File: src/rtl/mem_access_unit_if.sv
// Request/response and data_memory signal bundle for mem_access_unit.
// slave: the access unit; master: the pipeline and data_memory side driving it.
interface mem_access_unit_if;
  logic        req_valid;
  logic        req_ready;
  logic        load;
  logic        store;
  logic [1:0]  size;
  logic        load_unsigned;
  logic [31:0] address;
  logic [31:0] store_data;
  logic [31:0] load_data;
  logic        load_valid;
  logic        align_error;
  logic        range_error;
  logic [31:0] error_addr;
  logic [31:0] dm_address;
  logic [31:0] dm_data;
  logic        dm_write;
  logic        dm_read;
  logic [31:0] dm_read_data;

  modport slave (
    input  req_valid, load, store, size, load_unsigned, address, store_data, dm_read_data,
    output req_ready, load_data, load_valid, align_error, range_error, error_addr,
           dm_address, dm_data, dm_write, dm_read
  );

  modport master (
    output req_valid, load, store, size, load_unsigned, address, store_data, dm_read_data,
    input  req_ready, load_data, load_valid, align_error, range_error, error_addr,
           dm_address, dm_data, dm_write, dm_read
  );
endinterface

File: src/rtl/mem_access_unit.sv
// MEM-stage load/store front-end: byte/half/word accesses onto a word-only data_memory,
// sub-word stores by read-modify-write. Optional address range check: MEM_ACCESS_RANGE_CHECK_EN.
module mem_access_unit #(
  parameter bit          BIG_ENDIAN     = 1'b1,
  parameter int unsigned ENTRY_NUM_LOG2 = 7
) (
  input  logic            clock_i,
  input  logic            reset_i,
  mem_access_unit_if.slave bus
);

  typedef enum logic [2:0] {IDLE, READ, MERGE, WRITE, RESP} state_t;

  state_t      state;
  logic [31:0] addr_q;
  logic [31:0] data_q;
  logic [1:0]  size_q;
  logic        uns_q;
  logic        store_q;
  logic        range_flag;

  logic        is_mem;
  logic        bad_shape;
  logic        illegal;
  logic        out_of_range;
  logic [4:0]  shift;
  logic [31:0] lane_word;
  logic [31:0] lane_mask;
  logic [31:0] load_ext;
  logic [31:0] merged;

  // Bit offset of the addressed lane within the word for the given endianness.
  function automatic logic [4:0] lane_shift(input logic [1:0] size, input logic [1:0] offset);
    logic [1:0] lane;
    lane = 2'b00;
    case (size)
      2'b00:   lane = BIG_ENDIAN ? ~offset : offset;
      2'b01:   lane = BIG_ENDIAN ? (offset ^ 2'b10) : offset;
      default: lane = 2'b00;
    endcase
    return {lane, 3'b000};
  endfunction

  always_comb begin
    is_mem    = bus.load | bus.store;
    bad_shape = 1'b0;
    case (bus.size)
      2'b01:   bad_shape = bus.address[0];
      2'b10:   bad_shape = |bus.address[1:0];
      2'b11:   bad_shape = 1'b1;
      default: bad_shape = 1'b0;
    endcase
    illegal = is_mem && ((bus.load && bus.store) || bad_shape);
  end

`ifdef MEM_ACCESS_RANGE_CHECK_EN
  localparam int unsigned RANGE_LSB  = ENTRY_NUM_LOG2 + 2;
  localparam logic [31:0] RANGE_MASK = (RANGE_LSB >= 32) ? 32'd0 : ~((32'd1 << RANGE_LSB) - 32'd1);
  assign out_of_range = |(bus.address & RANGE_MASK);
`else
  // Upper address bits pass through; data_memory wraps them.
  localparam int unsigned unused_entry_num_log2 = ENTRY_NUM_LOG2;
  assign out_of_range = 1'b0;
`endif

  assign bus.range_error = range_flag;

  // Lane extraction for loads and lane replacement for sub-word stores.
  always_comb begin
    shift     = lane_shift(size_q, addr_q[1:0]);
    lane_word = bus.dm_read_data >> shift;
    lane_mask = 32'hFFFF_FFFF;
    load_ext  = lane_word;
    case (size_q)
      2'b00: begin
        lane_mask = 32'h0000_00FF;
        load_ext  = {{24{~uns_q & lane_word[7]}}, lane_word[7:0]};
      end
      2'b01: begin
        lane_mask = 32'h0000_FFFF;
        load_ext  = {{16{~uns_q & lane_word[15]}}, lane_word[15:0]};
      end
      default: begin
        lane_mask = 32'hFFFF_FFFF;
        load_ext  = lane_word;
      end
    endcase
    merged = (bus.dm_read_data & ~(lane_mask << shift)) | ((data_q & lane_mask) << shift);
  end

  always_ff @(posedge clock_i) begin
    if (reset_i) begin
      state          <= IDLE;
      addr_q         <= 32'd0;
      data_q         <= 32'd0;
      size_q         <= 2'b00;
      uns_q          <= 1'b0;
      store_q        <= 1'b0;
      range_flag     <= 1'b0;
      bus.req_ready  <= 1'b1;
      bus.load_data  <= 32'd0;
      bus.load_valid <= 1'b0;
      bus.align_error<= 1'b0;
      bus.error_addr <= 32'd0;
      bus.dm_address <= 32'd0;
      bus.dm_data    <= 32'd0;
      bus.dm_write   <= 1'b0;
      bus.dm_read    <= 1'b0;
    end else begin
      bus.load_valid  <= 1'b0;
      bus.align_error <= 1'b0;
      range_flag      <= 1'b0;
      case (state)
        IDLE: begin
          if (bus.req_valid) begin
            addr_q  <= bus.address;
            data_q  <= bus.store_data;
            size_q  <= bus.size;
            uns_q   <= bus.load_unsigned;
            store_q <= bus.store;
            if (illegal) begin
              bus.align_error <= 1'b1;
              bus.error_addr  <= bus.address;
            end else if (is_mem && out_of_range) begin
              range_flag     <= 1'b1;
              bus.error_addr <= bus.address;
            end else if (is_mem) begin
              bus.req_ready  <= 1'b0;
              bus.dm_address <= {bus.address[31:2], 2'b00};
              // Only word stores skip the read half of read-modify-write.
              if (bus.store && bus.size == 2'b10) begin
                state        <= WRITE;
                bus.dm_write <= 1'b1;
                bus.dm_data  <= bus.store_data;
              end else begin
                state       <= READ;
                bus.dm_read <= 1'b1;
              end
            end
          end
        end
        READ: begin
          bus.dm_read    <= 1'b0;
          bus.dm_address <= 32'd0;
          state          <= store_q ? MERGE : RESP;
        end
        MERGE: begin
          state          <= WRITE;
          bus.dm_write   <= 1'b1;
          bus.dm_data    <= merged;
          bus.dm_address <= {addr_q[31:2], 2'b00};
        end
        WRITE: begin
          state          <= IDLE;
          bus.dm_write   <= 1'b0;
          bus.dm_data    <= 32'd0;
          bus.dm_address <= 32'd0;
          bus.req_ready  <= 1'b1;
        end
        RESP: begin
          state          <= IDLE;
          bus.load_data  <= load_ext;
          bus.load_valid <= 1'b1;
          bus.req_ready  <= 1'b1;
        end
        default: begin
          state          <= IDLE;
          bus.dm_read    <= 1'b0;
          bus.dm_write   <= 1'b0;
          bus.dm_address <= 32'd0;
          bus.req_ready  <= 1'b1;
        end
      endcase
    end
  end

endmodule

File: src/flat_wrapper.sv
// flat-port wrapper written by rule: the top's interface ports become plain ports
module mem_access_unit_flat 
#(
  parameter bit          BIG_ENDIAN     = 1'b1,
  parameter int unsigned ENTRY_NUM_LOG2 = 7
)
  (clock_i, reset_i, bus_req_valid, bus_load, bus_store, bus_size, bus_load_unsigned, bus_address, bus_store_data, bus_dm_read_data, bus_req_ready, bus_load_data, bus_load_valid, bus_align_error, bus_range_error, bus_error_addr, bus_dm_address, bus_dm_data, bus_dm_write, bus_dm_read);
  mem_access_unit_if bus_i ();
  input  logic clock_i;
  input  logic reset_i;
  input wire logic [$bits(bus_i.req_valid)-1:0] bus_req_valid;
  input wire logic [$bits(bus_i.load)-1:0] bus_load;
  input wire logic [$bits(bus_i.store)-1:0] bus_store;
  input wire logic [$bits(bus_i.size)-1:0] bus_size;
  input wire logic [$bits(bus_i.load_unsigned)-1:0] bus_load_unsigned;
  input wire logic [$bits(bus_i.address)-1:0] bus_address;
  input wire logic [$bits(bus_i.store_data)-1:0] bus_store_data;
  input wire logic [$bits(bus_i.dm_read_data)-1:0] bus_dm_read_data;
  output wire logic [$bits(bus_i.req_ready)-1:0] bus_req_ready;
  output wire logic [$bits(bus_i.load_data)-1:0] bus_load_data;
  output wire logic [$bits(bus_i.load_valid)-1:0] bus_load_valid;
  output wire logic [$bits(bus_i.align_error)-1:0] bus_align_error;
  output wire logic [$bits(bus_i.range_error)-1:0] bus_range_error;
  output wire logic [$bits(bus_i.error_addr)-1:0] bus_error_addr;
  output wire logic [$bits(bus_i.dm_address)-1:0] bus_dm_address;
  output wire logic [$bits(bus_i.dm_data)-1:0] bus_dm_data;
  output wire logic [$bits(bus_i.dm_write)-1:0] bus_dm_write;
  output wire logic [$bits(bus_i.dm_read)-1:0] bus_dm_read;
  assign bus_i.req_valid = bus_req_valid;
  assign bus_i.load = bus_load;
  assign bus_i.store = bus_store;
  assign bus_i.size = bus_size;
  assign bus_i.load_unsigned = bus_load_unsigned;
  assign bus_i.address = bus_address;
  assign bus_i.store_data = bus_store_data;
  assign bus_i.dm_read_data = bus_dm_read_data;
  assign bus_req_ready = bus_i.req_ready;
  assign bus_load_data = bus_i.load_data;
  assign bus_load_valid = bus_i.load_valid;
  assign bus_align_error = bus_i.align_error;
  assign bus_range_error = bus_i.range_error;
  assign bus_error_addr = bus_i.error_addr;
  assign bus_dm_address = bus_i.dm_address;
  assign bus_dm_data = bus_i.dm_data;
  assign bus_dm_write = bus_i.dm_write;
  assign bus_dm_read = bus_i.dm_read;
  mem_access_unit #(.BIG_ENDIAN(BIG_ENDIAN), .ENTRY_NUM_LOG2(ENTRY_NUM_LOG2)) u_core (.clock_i(clock_i), .reset_i(reset_i), .bus(bus_i));
endmodule
File: config.mk
export PLATFORM = ihp-sg13g2
export DESIGN_NAME = mem_access_unit_flat
export DESIGN_NICKNAME = d
export VERILOG_FILES = /design/src/rtl/mem_access_unit_if.sv /design/src/rtl/mem_access_unit.sv /design/src/flat_wrapper.sv
export SDC_FILE = /design/constraint.sdc
export NUM_CORES = 1
export LEC_CHECK = 0
export ABC_AREA = 1
export BUFFER_PORTS_ARGS = -buffer_cell sg13g2_buf_2
export CORE_MARGIN = 25
export CORE_UTILIZATION = 35
export DETAILED_ROUTE_END_ITERATION = 8
export PLACE_DENSITY = 0.54
export SLEW_MARGIN = 40
export SYNTH_ARGS = -nofsm -noshare
export SYNTH_HDL_FRONTEND = slang
export SYNTH_SLANG_ARGS = --single-unit
File: constraint.sdc
create_clock -name clock_i -period 3.8 [get_ports clock_i]
set_clock_uncertainty 0.05 [all_clocks]
set_input_delay 0.76 -clock clock_i [delete_from_list [all_inputs] [get_ports clock_i]]
set_output_delay 0.76 -clock clock_i [all_outputs]
set_load 0.02 [all_outputs]
==> impl_metrics.toml, run 1 <==
[outcome]
status = "finished clean"

[pwr]
total_power_mw = 5.96
p_per_area_mw_per_mm2 = 246
ir_worst_vdd_mv = 5.67
p_leak_nw = 1930

[clocking]
root_buffer = "buf_8"
postCtsResizedCells = 0
cts.htree.levels = 2
cts_sinks = 202
cts_tree = "built"
cts_buffers = 31
hold_buffers = 0
clock_path_buffers = 3
insertion_delay_ns = 0.31
cts.reportedPaths.clkPinSlew_ns = 0.03
post-cts-setup-buffers = 0

[logic_synthesis]
avgSynthCellArea_um2 = 14.6
yosysSeqAreaShare_pct = 51.9
yosys_warnings = 1
ys_types = 28
ys_ff_latch = 202
synth_area_leaders = "dfrbpq_1, a21oi_1, o21ai_1"
synth_top_area_share_pct = 51.9
synth_top_area_cell = "dfrbpq_1"
synthCells = 1303
synth_area_mm2 = 0.0191

[place]
dpl.cell_count = 1775
routabilityCongestion = 0.570
dp_hpwl_um = 42200
place_ws_ns = 1.33
portBuffers = 234
placed_cell_area_mm2 = 0.0228

[timing]
hold_ws_ns = 0.227
finalCriticalPeriod_ns = 2.27
setup_violations = 0
finalSetupTns_ns = 0
fanout_violations = 0
finalHoldViolations = 0
setup_ws_ns = 1.53
slew_viol_final = 0
worstMarginPinSlew_ns = 0.537
rsz0062_at_grt = "no"
relSlewSlack_pct = 78.6
period_share_pct = 59.8
max_freq_ghz = 0.440

[routing]
dr.pass1.iters = 4
num_vias = 9923
metal3_length_um = 23700
vias_per_cell = 5.49
routedWlPerCell_um = 28.1
dr_wl_metal4_um = 1230
routed_wirelength_um = 50900
drt_iter0_markers = 490
drtAntennaViolNets = 0
drc = 0
wl_metal2_um = 26000

[global_routing]
grt_overflow = 0
grt_pass1_wl_um = 74600
grt_pass1_vias = 10200
grt_use_total_pct = 8.09
antenna_found_initial = 0
grt_max_degree = 9

[floorplanning]
dieArea_mm2 = 0.0804
start_util_pct = 35.6
core_area_mm2 = 0.0537
fp.dieH_um = 284
die_w_um = 284
tapcell.inserted = 0
io_pins = 238
row_count = 61

[worst_setup_path]
crit_type = "register to register"
r2r_end = "u_core.bus.dm_data[20]$_SDFFE_PP0P_"
timing.rr.start = "u_core.size_q[1]$_SDFFE_PP0P_"
cp-end-kind = "register"
r2r_setup_slack_ns = 1.53
crit_required_ns = 3.94
cp_max_fo = 8
crit_arrival_ns = 2.42
reg2regPathDepth = 14
startpoint_type = "register"

[worst_hold_path]
holdPathEnd = "u_core.state[2]$_SDFFE_PP0P_"
whs_path_depth = 1
worstHoldStart = "u_core.store_q$_SDFFE_PP0P_"
hp-class = "register to register"

[cells_and_area]
final_cell_count_no_fill = 1809
post-route-util_pct = 45.1
antennaDiodeCount = 0
design_area_mm2 = 0.0242
drive_gt1_share_pct = 16.3
area_growth_pct = 26.8
nets = 1912

[job]
max_cap_viol_count = 0
## worst max path at each step
stage                                             start                                endpoint  slack (ns)  cells past startpoint
after floorplan                             bus_size[1]  u_core.bus.dm_address[10]$_SDFFE_PP0P_        2.15                      9
after global placement                    bus_req_valid          u_core.data_q[25]$_SDFFE_PP0P_        1.38                     11
after detailed placement                  bus_req_valid          u_core.data_q[25]$_SDFFE_PP0P_        1.33                     11
after CTS                 u_core.size_q[1]$_SDFFE_PP0P_     u_core.bus.dm_data[18]$_SDFFE_PP0P_        1.56                     14
after global routing      u_core.size_q[1]$_SDFFE_PP0P_     u_core.bus.dm_data[20]$_SDFFE_PP0P_        1.35                     14
final                     u_core.size_q[1]$_SDFFE_PP0P_     u_core.bus.dm_data[20]$_SDFFE_PP0P_        1.53                     14
## registers in the layout, summed over array words and instances, names as in the netlist, 2 cells and up
signal                 cells
u_core.addr_q             32
u_core.bus.error_addr     32
u_core.data_q             32
u_core.bus.dm_data        32
u_core.bus.dm_address     30
u_core.size_q              2
u_core.bus.load_data      32
u_core.state               3
## cell usage after synthesis, drive strengths merged
library cell	instances
nand3	46
a21oi	220
nand4	3
o21ai	189
nand2	128
a22oi	44
tiehi	1
nor3	27
nand2b	8
nor4	1
buf	105
dfrbpq	202
nor2	84
inv	171
tielo	1
nor2b	67
a221oi	6
## final cells by class
cell class | instances | area (um2)
flip-flops and latches | 202 | 9900
multi-input cells | 823 | 7290
repair buffers | 374 | 3140
clock buffers | 34 | 1430
fillers | 3389 | 29500
tie cells | 205 | 1490
inverters | 171 | 951
## routing by layer
layer / share of wire, % / GRT usage [%] / up-vias
Metal4: 2.4 / 0.143 / 2
Metal5: 0.0059 / 0 / -
Metal1: - / - / 5272
Metal2: 51 / 19.2 / 4475
Metal3: 47 / 13.6 / 174
## logic make-up after synthesis
group / count (synthesis) / synth area share (%)
buffers and inverters: 276 / 9.88
other: 2 / 0.0761
AO/OA/AOI/OAI: 459 / 22.4
flip-flops: 202 / 51.9
AND/OR/NAND/NOR: 364 / 15.8
## where the power goes
| group | internal (mW) | switching [mW] |
|---|---|---|
| registers | 3.16 | 0.0815 |
| clock network | 1.20 | 0.648 |
| logic | 0.284 | 0.583 |
## critical path, cell delays in order (launching register included)
cell and delay (ns):
dfrbpq_1 0.27, buf_1 0.22, buf_1 0.24, nor2_2 0.14, inv_1 0.12, buf_1 0.18
buf_1 0.17, buf_1 0.18, buf_1 0.19, a22oi_1 0.09, nand2_1 0.06, nor2_1 0.04
nor2_1 0.10, nor2_1 0.07, nor2_1 0.05
## cell usage in the layout (no fill, tap or decap), drive strengths merged
master  count
a21oi     220
a221oi      6
a22oi      44
buf       408
dfrbpq    202
inv       171
nand2     128
nand2b      8
nand3      46
nand4       3
nor2       84
nor2b      67
nor3       27
nor4        1
o21ai     189
tiehi     202
tielo       3
Note: power is estimated with default switching activity, not from simulation.
==> run 2: changes to the inputs <==
==> constraint.sdc (replaced) <==
create_clock -name clock_i -period 2.1 [get_ports clock_i]
set_clock_uncertainty 0.05 [all_clocks]
set_input_delay 0.42 -clock clock_i [delete_from_list [all_inputs] [get_ports clock_i]]
set_output_delay 0.42 -clock clock_i [all_outputs]
set_load 0.02 [all_outputs]
==> run 2 against run 1 <==
Compared with the run above:
- wire length down 0.45%
- fmax up 31%
- highest routed layer unchanged
- die area is the same
- largest cell class unchanged
- global-route usage is 0.085 points lower
- count of clock-buffer cells in the layout unchanged
- combinational power up 83%
- register-to-register slack got worse by 1.2 ns
- sequential share of layout area decreased by 0.34 points
==> impl_metrics.toml, run 2 (synthesized netlist as in run 1, its figures left out) <==
[worst_setup_path]
cp_max_fo = 8
cpMostUsedCell = "nor2_1"
path_cells = "buf_1, nor2_2, inv_1, buf_1, buf_1, a22oi_1, nand2_1, nor2_1, nor2_1, nor2_1, nor2_1"
cp_slowest_cell = "dfrbpq_1"
cp-end-kind = "register"
slowest_delay_ns = 0.29
startpoint_type = "register"
crit_required_ns = 2.24
crit_type = "register to register"
crit_arrival_ns = 1.88

[global_routing]
grtUsagemetal4_pct = 0
grt_overflow = 0
grt_use_total_pct = 8.00
grt_pass1_wl_um = 73800
grt_pass1_vias = 10200
groute.layer.metal3.usage_pct = 13.6
antenna_found_initial = 0
busiest_layer = "Metal2"
use_metal2_pct = 18.9
grt_max_degree = 9

[clocking]
post-cts-setup-buffers = 0
cts_tree = "built"
cts_buffers = 31
hold_buffers = 0
insertion_delay_ns = 0.31
postCtsResizedCells = 0
cts.reportedPaths.clkPinSlew_ns = 0.03
cts.htree.levels = 2
cts_sinks = 202
clock_path_buffers = 3
root_buffer = "buf_8"

[place]
dp_hpwl_um = 42300
portBuffers = 234
routabilityCongestion = 0.564
dpl.cell_count = 1792

[timing]
period_share_pct = 82.9
rsz0062_at_grt = "no"
finalSetupTns_ns = 0
fanout_violations = 0
max_freq_ghz = 0.575
relSlewSlack_pct = 78.6
finalCriticalPeriod_ns = 1.74
finalHoldViolations = 0
slew_viol_final = 0
hold_ws_ns = 0.230
worstMarginPinSlew_ns = 0.537
setup_violations = 0

[floorplanning]
tapcell.inserted = 0
fp.dieH_um = 284
core_area_mm2 = 0.0537
row_count = 61
start_util_pct = 35.6
io_pins = 238
die_w_um = 284
dieArea_mm2 = 0.0804

[routing]
routedWlPerCell_um = 27.7
routed_wirelength_um = 50600
drc = 0
num_vias = 9871
vias_per_cell = 5.41
drt_iter0_markers = 469
dr.pass1.iters = 4
drtAntennaViolNets = 0

[outcome]
status = "finished clean"

[pwr]
p_leak_nw = 1930
ir_worst_vdd_mv = 7.99
p_per_area_mw_per_mm2 = 443

[job]
max_cap_viol_count = 0

[cells_and_area]
antennaDiodeCount = 0
layout_common_cells = "buf_2, a21oi_1, dfrbpq_1, tiehi, o21ai_1"
drive_gt1_share_pct = 16.8
multiInputGateArea_mm2 = 0.00729
regArea_mm2 = 0.00990
final_common_cell = "buf_2"
final_cell_count_no_fill = 1826
n_fill_cell = 3368
nets = 1929
area_growth_pct = 27.8

[worst_hold_path]
hp-class = "register to register"
[run 2: changes by cell type in the layout (fill, tap and decap cells not counted)]
| cell | before | now |
|---|---|---|
| buf_2 | 234 | 241 |
| buf_1 | 140 | 146 |
| buf_8 | 5 | 9 |
[run 2: final cells by class]
type	count	area share (%)
Multi-Input combinational cell	823	29.9
Clock buffer	34	5.87
Tie cell	205	6.10
Sequential cell	202	40.6
Timing Repair Buffer	391	13.7
Inverter	171	3.90
[run 2: layer usage]
layer	vias to the layer above	wire (um)
Metal5	-	20
Metal4	2	985
Metal3	162	23600
Metal2	4400	26000
Metal1	5307	-
[run 2: worst paths after layout]
path,startpoint,to,slack [ns],cells past startpoint
hold / removal,u_core.store_q$_SDFFE_PP0P_,u_core.state[2]$_SDFFE_PP0P_,0.23,1
hold reg to reg,u_core.store_q$_SDFFE_PP0P_,u_core.state[2]$_SDFFE_PP0P_,0.23,1
setup reg to reg,u_core.size_q[1]$_SDFFE_PP0P_,u_core.bus.dm_data[22]$_SDFFE_PP0P_,0.36,11
setup / recovery,u_core.size_q[1]$_SDFFE_PP0P_,u_core.bus.dm_data[22]$_SDFFE_PP0P_,0.36,11
[run 2: critical path, delay by kind of cell (launching register included)]
family	cells	cell delay, ns
compound gates	1	0.09
buf+inv	4	0.76
flops	1	0.29
simple gates	6	0.44
[run 2: through the flow]
step	total power [mW]	util, %	setup WS (ns)	instance area, um2
2_1_floorplan	6.87	-	0.787	20600
3_3_place_gp	7.49	42.8	0.288	23000
3_5_place_dp	7.51	42.8	0.251	23000
4_1_cts	10.9	45.5	0.358	24400
5_1_grt	11.2	45.5	0.182	24400
6_report	10.8	45.5	0.359	24400
[run 2: power by group]
group | total [mW] | internal [mW] | switching [mW]
combinational | 1.59 | 0.534 | 1.06
clock | 3.35 | 2.17 | 1.18
sequential | 5.86 | 5.72 | 0.141
==> run 3: changes to the inputs <==
--- a/config.mk
+++ b/config.mk
@@ -5,7 +5,7 @@
 export SDC_FILE = /design/constraint.sdc
 export NUM_CORES = 1
 export LEC_CHECK = 0
-export ABC_AREA = 1
+export ABC_AREA = 0
 export BUFFER_PORTS_ARGS = -buffer_cell sg13g2_buf_2
 export CORE_MARGIN = 25
 export CORE_UTILIZATION = 35
==> constraint.sdc (replaced) <==
create_clock -name clock_i -period 1.8 [get_ports clock_i]
set_clock_uncertainty 0.05 [all_clocks]
set_input_delay 0.36 -clock clock_i [delete_from_list [all_inputs] [get_ports clock_i]]
set_output_delay 0.36 -clock clock_i [all_outputs]
set_load 0.02 [all_outputs]
==> run 3 against run 2 <==
Compared with the run above:
- non-clock buffer count grew 24
- global-route usage grew 0.32 points
- synthesized area up 1.6%
- largest cell class unchanged
- power is 15% higher
- first-iteration DRC count increased by 15%
- utilization up 0.21 points
- wire length grew 5.3%
==> impl_metrics.toml, run 3 <==
[logic_synthesis]
synth_area_leaders = "dfrbpq_1, nand2_1, a21oi_1"
yosys_warnings = 1
netlist_top_cells_count = "nand2_1, dfrbpq_1, a21oi_1"
synthFlopType = "dfrbpq_1"
ys_ff_latch = 202
yosysMostFrequentCell = "nand2_1"
synth_top_area_cell = "dfrbpq_1"
synthCells = 1226
synth_top_area_share_pct = 51.1
ys_types = 33
synth_area_mm2 = 0.0194
avgSynthCellArea_um2 = 15.8
yosysSeqAreaShare_pct = 51.1

[global_routing]
grt_pass1_vias = 10300
antenna_found_initial = 0
grt_overflow = 0
grt_max_degree = 9
grt_pass1_wl_um = 76900
grt_use_total_pct = 8.33

[timing]
finalHoldViolations = 0
period_share_pct = 88.5
setup_violations = 0
relSlewSlack_pct = 84.6
slew_viol_final = 0
rsz0062_at_grt = "no"
fanout_violations = 0
finalSetupTns_ns = 0
max_freq_ghz = 0.628
setup_ws_ns = 0.207
worstMarginPinSlew_ns = 0.386
finalCriticalPeriod_ns = 1.59

[outcome]
status = "finished clean"

[routing]
routed_wirelength_um = 53300
drt_iter0_markers = 541
routedWlPerCell_um = 30.4
vias_per_cell = 5.68
num_vias = 9974
metal3_length_um = 25300
dr_wl_metal4_um = 1230
wl_metal2_um = 26800
drc = 0
dr.pass1.iters = 5
drtAntennaViolNets = 0

[worst_setup_path]
slowest_delay_ns = 0.20
cp-end-kind = "register"
startpoint_type = "register"
path_delay_family = "buffers and inverters"
path_cells = "buf_1, buf_1, buf_1, buf_1, buf_1, nand3_1, o21ai_1, a22oi_1, a221oi_1"
cp_max_fo = 8
reg2regPathDepth = 9
r2r_end = "u_core.bus.dm_data[26]$_SDFFE_PP0P_"
crit_arrival_ns = 1.71
crit_buf_inv = 5
r2r_setup_slack_ns = 0.21
crit_path_end = "u_core.bus.dm_data[26]$_SDFFE_PP0P_"
cp_slowest_cell = "dfrbpq_1"
timing.rr.start = "u_core.size_q[0]$_SDFFE_PP0P_"
crit_start = "u_core.size_q[0]$_SDFFE_PP0P_"
crit_required_ns = 1.92
cpMostUsedCell = "buf_1"
path_depth = 9
crit_type = "register to register"

[job]
max_cap_viol_count = 0

[floorplanning]
row_count = 61
dieArea_mm2 = 0.0814
core_area_mm2 = 0.0541
io_pins = 238
die_w_um = 285
start_util_pct = 35.8
fp.dieH_um = 285
tapcell.inserted = 0

[pwr]
ir_worst_vdd_mv = 31.4
p_per_area_mw_per_mm2 = 501
p_leak_nw = 1940

[clocking]
postCtsResizedCells = 0
cts_tree = "built"
hold_buffers = 0
cts.htree.levels = 2
cts_buffers = 31
cts_sinks = 202
root_buffer = "buf_8"
clock_path_buffers = 3
post-cts-setup-buffers = 0
cts.reportedPaths.clkPinSlew_ns = 0.03
insertion_delay_ns = 0.31

[place]
portBuffers = 234
place_ws_ns = 0.0389
routabilityCongestion = 0.536
dp_hpwl_um = 44000

[cells_and_area]
antennaDiodeCount = 0
layout_common_cells = "buf_2, nand2_1, dfrbpq_1, tiehi, a21oi_1"
drive_gt1_share_pct = 16.4
final_common_cell = "buf_2"
area_growth_pct = 27.5
nets = 1859

[worst_hold_path]
hp-class = "primary input to register"
## run 3: layer usage
layer | track usage, % | vias to the layer above | share of wire, %
Metal5 | 0 | - | 0
Metal4 | 0.163 | 0 | 2.3
Metal3 | 14.4 | 181 | 47
Metal2 | 19.2 | 4513 | 50
Metal1 | - | 5280 | -
## run 3: worst min path at each step
| stage | from | to | slack [ns] | cells past startpoint |
|---|---|---|---|---|
| 2_1_floorplan | u_core.store_q$_SDFFE_PP0P_ | u_core.state[2]$_SDFFE_PP0P_ | 0.19 | 1 |
| 3_3_place_gp | u_core.store_q$_SDFFE_PP0P_ | u_core.state[2]$_SDFFE_PP0P_ | 0.21 | 1 |
| 3_5_place_dp | u_core.store_q$_SDFFE_PP0P_ | u_core.state[2]$_SDFFE_PP0P_ | 0.21 | 1 |
| 4_1_cts | bus_store_data[10] | u_core.data_q[10]$_SDFFE_PP0P_ | 0.15 | 3 |
| 5_1_grt | bus_load_unsigned | u_core.uns_q$_SDFFE_PP0P_ | 0.16 | 3 |
| 6_report | bus_store_data[12] | u_core.data_q[12]$_SDFFE_PP0P_ | 0.18 | 3 |
## run 3: area by class of cell
type,instances,area [um2]
sequential,202,9900
timing repair buffer,415,3490
multi-input combinational,836,8060
clock buffer,34,1430
tie,205,1490
inverter,64,348
fill,3363,29400
## run 3: where the power goes
group          internal [mW]  total [mW]  switching (mW)
sequential              6.56        6.71           0.154
clock                   2.53        3.92            1.39
combinational          0.687        1.75            1.07
total                   9.77        12.4            2.61
## run 3: tightest hold or removal path: stages
cell	delay, ns
buf_2	0.06
nand2_1	0.03
a21oi_1	0.05
## run 3: cell families (layout without fill, tap and decap cells)
| logic type | after synthesis | after routing | synth area share, % |
|---|---|---|---|
| other | 2 | 205 | 0.0749 |
| buffers and inverters | 186 | 513 | 7.30 |
| and+or+nand+nor | 452 | 452 | 19.2 |
| AOI/OAI and AO/OA | 359 | 359 | 19.4 |
| DFF | 202 | 202 | 51.1 |
| muxes | 23 | 23 | 2.87 |
| xor gates and xnor gates | 2 | 2 | 0.150 |
## run 3: through the flow
stage / hold slack (ns) / total power, mW / cell area, um2 / util [%] / cells
floorplan: 0.193 / 7.83 / 20900 / - / 1429
global placement: 0.209 / 8.51 / 23300 / 43.0 / 1721
detailed placement: 0.208 / 8.53 / 23300 / 43.0 / 1722
CTS: 0.153 / 12.5 / 24700 / 45.7 / 1756
global route: 0.159 / 12.8 / 24700 / 45.7 / 1756
finish: 0.183 / 12.4 / 24700 / 45.7 / 1756
